## src/rtl/merger_run_collector.sv

```systemverilog
// Root-of-tree sink for a 2-way merger: buffers the write-strobed stream, strips run
// terminators and re-emits runs on valid/ready. Optional key-order checker: RUN_ORDER_CHECK_EN.
module merger_run_collector #(
    parameter int DATA_WIDTH = 128,
    parameter int KEY_WIDTH  = 80,
    parameter int DEPTH      = 16,
    parameter int LEN_WIDTH  = 16
) (
    input  logic                  i_clk,
    input  logic                  i_rst_n,
    input  logic [DATA_WIDTH-1:0] i_data,
    input  logic                  i_write,
    output logic                  o_ready,
    output logic [DATA_WIDTH-1:0] o_data,
    output logic                  o_valid,
    output logic                  o_last,
    input  logic                  i_ready,
    output logic                  o_run_done,
    output logic [LEN_WIDTH-1:0]  o_run_len,
    output logic                  o_overflow,
    output logic                  o_order_err
);
    localparam int AW = $clog2(DEPTH);
    localparam int CW = AW + 1;
    localparam logic [CW-1:0] FULL_C      = CW'(DEPTH);
    localparam logic [CW-1:0] READY_MAX_C = CW'(DEPTH - 2);

    typedef enum logic {ST_EMPTY = 1'b0, ST_HELD = 1'b1} state_e;

    function automatic logic key_decrease(input logic [DATA_WIDTH-1:0] prev,
                                          input logic [DATA_WIDTH-1:0] nxt);
        return nxt[KEY_WIDTH-1:0] < prev[KEY_WIDTH-1:0];
    endfunction

    logic [DATA_WIDTH-1:0] mem_q [DEPTH];
    logic [AW-1:0]         wr_ptr_q, wr_ptr_d, rd_ptr_q, rd_ptr_d;
    logic [CW-1:0]         count_q, count_d;
    state_e                state_q, state_d;
    logic [DATA_WIDTH-1:0] h_q, h_d, out_data_q, out_data_d;
    logic [LEN_WIDTH-1:0]  run_len_q, run_len_d, run_len_out_q, run_len_out_d;
    logic                  out_valid_q, out_valid_d, out_last_q, out_last_d;
    logic                  run_done_q, run_done_d, overflow_q, overflow_d;
    logic                  slot_free_s, pop_s, push_s, head_term_s;
    logic [DATA_WIDTH-1:0] head_s;

    // Next-state logic: FIFO bookkeeping, holding-register FSM and output register
    always_comb begin
        slot_free_s   = ~out_valid_q | i_ready;
        pop_s         = (count_q != {CW{1'b0}}) & ((state_q == ST_EMPTY) | slot_free_s);
        push_s        = i_write & ((count_q != FULL_C) | pop_s);
        head_s        = mem_q[rd_ptr_q];
        head_term_s   = (head_s == {DATA_WIDTH{1'b0}});
        wr_ptr_d      = push_s ? wr_ptr_q + AW'(1) : wr_ptr_q;
        rd_ptr_d      = pop_s  ? rd_ptr_q + AW'(1) : rd_ptr_q;
        state_d       = state_q;
        h_d           = h_q;
        run_len_d     = run_len_q;
        out_data_d    = out_data_q;
        out_last_d    = out_last_q;
        out_valid_d   = slot_free_s ? 1'b0 : out_valid_q;
        run_done_d    = 1'b0;
        run_len_out_d = {LEN_WIDTH{1'b0}};
        overflow_d    = overflow_q | (i_write & (count_q == FULL_C) & ~pop_s);

        case ({push_s, pop_s})
            2'b10:   count_d = count_q + CW'(1);
            2'b01:   count_d = count_q - CW'(1);
            default: count_d = count_q;
        endcase

        if (pop_s) begin
            case (state_q)
                ST_EMPTY: begin
                    if (head_term_s) begin
                        run_done_d = 1'b1;
                    end else begin
                        h_d       = head_s;
                        run_len_d = LEN_WIDTH'(1);
                        state_d   = ST_HELD;
                    end
                end
                ST_HELD: begin
                    out_data_d  = h_q;
                    out_valid_d = 1'b1;
                    if (head_term_s) begin
                        out_last_d    = 1'b1;
                        run_done_d    = 1'b1;
                        run_len_out_d = run_len_q;
                        state_d       = ST_EMPTY;
                    end else begin
                        out_last_d = 1'b0;
                        h_d        = head_s;
                        run_len_d  = (&run_len_q) ? run_len_q : run_len_q + LEN_WIDTH'(1);
                    end
                end
                default: state_d = ST_EMPTY;
            endcase
        end else begin
            state_d = state_q;
        end
    end

    // Control and output state registers
    always_ff @(posedge i_clk or negedge i_rst_n) begin
        if (!i_rst_n) begin
            wr_ptr_q      <= {AW{1'b0}};
            rd_ptr_q      <= {AW{1'b0}};
            count_q       <= {CW{1'b0}};
            state_q       <= ST_EMPTY;
            h_q           <= {DATA_WIDTH{1'b0}};
            run_len_q     <= {LEN_WIDTH{1'b0}};
            out_data_q    <= {DATA_WIDTH{1'b0}};
            out_valid_q   <= 1'b0;
            out_last_q    <= 1'b0;
            run_done_q    <= 1'b0;
            run_len_out_q <= {LEN_WIDTH{1'b0}};
            overflow_q    <= 1'b0;
        end else begin
            wr_ptr_q      <= wr_ptr_d;
            rd_ptr_q      <= rd_ptr_d;
            count_q       <= count_d;
            state_q       <= state_d;
            h_q           <= h_d;
            run_len_q     <= run_len_d;
            out_data_q    <= out_data_d;
            out_valid_q   <= out_valid_d;
            out_last_q    <= out_last_d;
            run_done_q    <= run_done_d;
            run_len_out_q <= run_len_out_d;
            overflow_q    <= overflow_d;
        end
    end

    // FIFO storage; contents are don't-care until the pointers cover them
    always_ff @(posedge i_clk) begin
        if (push_s) begin
            mem_q[wr_ptr_q] <= i_data;
        end
    end

`ifdef RUN_ORDER_CHECK_EN
    logic order_err_q, order_err_d;

    // Sticky key-order violation flag, evaluated on every held pop of a real record
    always_comb begin
        order_err_d = order_err_q;
        if (pop_s && (state_q == ST_HELD) && !head_term_s && key_decrease(h_q, head_s)) begin
            order_err_d = 1'b1;
        end else begin
            order_err_d = order_err_q;
        end
    end

    // Order error register
    always_ff @(posedge i_clk or negedge i_rst_n) begin
        if (!i_rst_n) begin
            order_err_q <= 1'b0;
        end else begin
            order_err_q <= order_err_d;
        end
    end

    assign o_order_err = order_err_q;
`else
    assign o_order_err = 1'b0;
`endif

    // Ready is held low during reset so the merger never sees a stale grant
    assign o_ready    = i_rst_n & (count_q <= READY_MAX_C);
    assign o_data     = out_data_q;
    assign o_valid    = out_valid_q;
    assign o_last     = out_last_q;
    assign o_run_done = run_done_q;
    assign o_run_len  = run_len_out_q;
    assign o_overflow = overflow_q;
endmodule

```

## config.mk

```make
export PLATFORM = ihp-sg13g2
export DESIGN_NAME = merger_run_collector
export DESIGN_NICKNAME = d
export VERILOG_FILES = /design/src/rtl/merger_run_collector.sv
export SDC_FILE = /design/constraint.sdc
export NUM_CORES = 2
export LEC_CHECK = 0
export ABC_AREA = 1
export BUFFER_PORTS_ARGS = -buffer_cell sg13g2_buf_4
export CAP_MARGIN = 10
export CELL_PAD_IN_SITES_DETAIL_PLACEMENT = 1
export CELL_PAD_IN_SITES_GLOBAL_PLACEMENT = 2
export CORE_UTILIZATION = 45
export CTS_CLUSTER_SIZE = 5
export DETAILED_ROUTE_END_ITERATION = 8
export PLACE_DENSITY_LB_ADDON = 0.1
export SLEW_MARGIN = 20
export SYNTH_ARGS = -nofsm -noshare
export SYNTH_HDL_FRONTEND = slang
export SYNTH_SLANG_ARGS = --single-unit
```

## constraint.sdc

```tcl
create_clock -name i_clk -period 4.6 [get_ports i_clk]
set_input_delay 0.46 -clock i_clk [delete_from_list [all_inputs] [get_ports i_clk]]
set_output_delay 0.46 -clock i_clk [all_outputs]
set_load 0.1 [all_outputs]
```

==> run metrics <==
Vias/cell=roughly 6; Die H=around 700 µm; Leak=~13000 nW; WL/cell=between 30 and 40 µm; die width=between 700 and 800 µm; Synth Register Bits=2354; Max-cap violations=0; failing checks=max-fanout violations; clock slew at reported path FFs=roughly 0.02 ns; slowest stage delay, CP=~0.64 ns; CORE AREA=449300 µm²; vias in the first global route=99998; Rows=177; min-delay worst type=input pin to register; syn_area_per_cell=about 16 µm²; Rel. slew slack=0.6333; Tmin final=around 4.2 ns; CTS H-Tree Depth=7; PD cells=394.1 nW/µm²; Final setup viols=0; Port Buffer Count=280; status=finished with violations; 1st-iter DRT viols=between 4000 and 5000; Period Utilization, post-route=0.9042; CP Data Arrival Time=4.51 ns; I/O pins=between 200 and 300; most common cell after layout, fill and taps aside=nand2_1; grt ovf=0; Via Count=around 95000; clk buf depth=4; global-route wire length before repair=814200 µm; most frequent cells in the layout=3203 x nand2_1, 2354 x dfrbpq_1, 2213 x o21ai_1, 2048 x tiehi, 1579 x buf_1; fraction of the yosys area taken by sequential cells=0.5671; largest net degree at the start of global routing=17; Post-CTS Setup Repair Bufs=0; CTS sink cnt=2354; DRC viols=0; CP Max Fanout=8; CTS tree=done; Worst Path Required=4.95 ns; synthesized instance count=about 12000; clk_skew=around 0.032 ns; worst slew pin tran=just over 0.9 ns; Setup TNS=0 ns; Fin. Hold Viols=0; GRT Resource Usage Total=0.1402; Top delay family on crit path=simple AND/OR/NAND/NOR gates; post-synth cell types=32; Detailed Routing Iterations Pass 1=5; area added between synthesis and finish=24.29%; die area=500200 µm²; dpl hpwl=between 400000 and 500000 µm; CTS root buf=buf_16; Fillers=roughly 29000; kind of critical path=register to register; Max Clock Freq=about 0.24 GHz; synthesized area=approximately 200000 µm²; max-fanout violation count=1; GP Congestion=0.4966; fraction of layout cells with a size suffix above 1=0.07958; Tapcells=0; DRT Wirelength=approximately 560000 µm; Peak VDD IR=between 15000 and 20000 µV; nature of the critical path endpoint=register; Initial Utilization=0.4526; worst skew pair latency=~0.51 ns; CP Launch Type=register; RSZ-0062 raised after global routing=false; Post-DRT Antenna Nets=0; Final nets=roughly 16000; synth warn=1; initial antenna violation count=7; total CTS buffers=roughly 620; Final Max Tran Viols=0; buffers and inverters on the worst path=8; Final Util=0.5626; crit path max-delay cell type=nor2_1; CP Cell Sequence=inv_2 -> buf_2 -> buf_4 -> buf_1 -> buf_1 -> nand2b_1 -> nand3_1 -> nand3_1 -> nand2_1 -> nor2_1 -> nor2_1 -> nand2_1 -> nor2_1 -> nand2_1 -> nor2_1 -> nand2_1 -> nor2_2 -> nand2_2 -> nand2_2 -> buf_8 -> buf_2 -> buf_1 -> nand2_2 -> o21ai_1
repair_timing:
item | 4_1_cts | 5_1_grt
hold endpoints to repair | 16 | 0
setup endpoints to repair | 0 | 153
resized for setup | 0 | 4
hold buffers | 15 | 0
metal layers:
metal	routed length [µm]	vias to the layer above	share of wire	GRT usage
Metal1	-	47787	-	-
Metal2	281400	45219	0.50	0.3217
Metal3	265900	1556	0.47	0.2431
Metal4	12570	30	0.022	0.001911
Metal5	261	-	0.00047	0
worst register-to-register path, stage by stage, from the launching register on:
cell	delay (ns)
dfrbpq_1	0.32
inv_2	0.18
buf_2	0.20
buf_4	0.19
buf_1	0.25
buf_1	0.19
nand2b_1	0.10
nand3_1	0.12
nand3_1	0.11
nand2_1	0.05
nor2_1	0.04
nor2_1	0.64
nand2_1	0.26
nor2_1	0.11
nand2_1	0.07
nor2_1	0.17
nand2_1	0.12
nor2_2	0.09
nand2_2	0.06
nand2_2	0.10
buf_8	0.15
buf_2	0.13
buf_1	0.23
nand2_2	0.10
o21ai_1	0.06
path summary, 6_finish.rpt:
| check | start | to | depth (start not counted) | slack [ns] |
|---|---|---|---|---|
| worst max-delay path | rd_ptr_q[0]$_DFFE_PN0P_ | h_q[3]$_DFFE_PN0P_ | 24 | 0.44 |
| worst min-delay path | i_data[86] | mem_q[12][86]$_DFFE_PP_ | 3 | 0.18 |
| worst max register to register | rd_ptr_q[0]$_DFFE_PN0P_ | h_q[3]$_DFFE_PN0P_ | 24 | 0.44 |
| worst min register to register | mem_q[4][16]$_DFFE_PP_ | mem_q[4][16]$_DFFE_PP_ | 2 | 0.28 |
| max in group asynchronous | i_rst_n | h_q[36]$_DFFE_PN0P_ | 5 | 3.05 |
| min in group asynchronous | i_rst_n | o_data[70]$_DFFE_PN0P_ | 2 | 0.51 |
synthesized netlist by cell type, drive strengths merged:
cell type,count,share of area
nand2,3348,0.12
dfrbpq,2354,0.57
o21ai,2213,0.099
buf,1079,0.063
nand3,814,0.036
nand2b,748,0.033
a21oi,612,0.028
inv,419,0.011
nor2,354,0.013
nor2b,209,0.0093
mux2,128,0.011
nor3,70,0.0032
nand4,17,0.00091
xnor2,10,0.00071
a22oi,9,0.00048
nor4,9,0.00048
and2,5,0.00022
and3,5,0.00031
nand3b,3,0.00019
a21o,1,0.000062
tiehi,1,0.000036
tielo,1,0.000036
layout make-up:
class / count / area [µm²] / area share
tie: 2049 / 14870 / 0.05884
timing repair buffer: 2036 / 17570 / 0.06952
clock buffer: 657 / 29800 / 0.1179
inverter: 419 / 2297 / 0.009088
sequential: 2354 / 115300 / 0.4563
clock inverter: 1 / 5.443 / 0.00002154
antenna: 1 / 5.443 / 0.00002154
multi-input combinational: 8555 / 72880 / 0.2883
power breakdown:
part           switching, mW  internal, mW  total, mW
registers               3.29          40.2       43.5
clock network           8.31          20.7       29.0
logic                   18.2          8.83       27.1
total                   29.8          69.8       99.6
flip-flops by register name, indices dropped and copies added (netlist names), 4 cells and up:
register and flops:
rd_ptr_q 4, run_len_q 16, o_data 128, count_q 5, o_run_len 16, wr_ptr_q 4, mem_q 2048, h_q 128
through the flow:
step | setup slack (ns) | hold WS, ns | instance area, µm² | instances | total power, mW
final | 0.4409 | 0.1754 | 252700 | 16072 | 99.62
after global routing | 0.02453 | 0.01439 | 252700 | 16071 | 104.1
after floorplan | 2.582 | 0.2657 | 218200 | 14456 | 60.74
after CTS | 0.01047 | 0.001002 | 252700 | 16071 | 99.62
after detailed placement | 0.007886 | 0.2787 | 222700 | 15398 | 70.46
after global placement | 0.06149 | 0.2746 | 222700 | 15398 | 69.54
cell families (layout without fill, tap and decap cells):
group,after synthesis,in the layout,synth area share
flip-flops,2354,2354,0.5671
other,2,2050,0.00007138
XOR/XNOR,10,10,0.0007138
buffers and inverters,1498,3113,0.07450
AO/OA/AOI/OAI,2835,2835,0.1270
multiplexers,128,128,0.01142
AND/OR/NAND/NOR,5582,5582,0.2192
(Power assumes the default switching activity.)
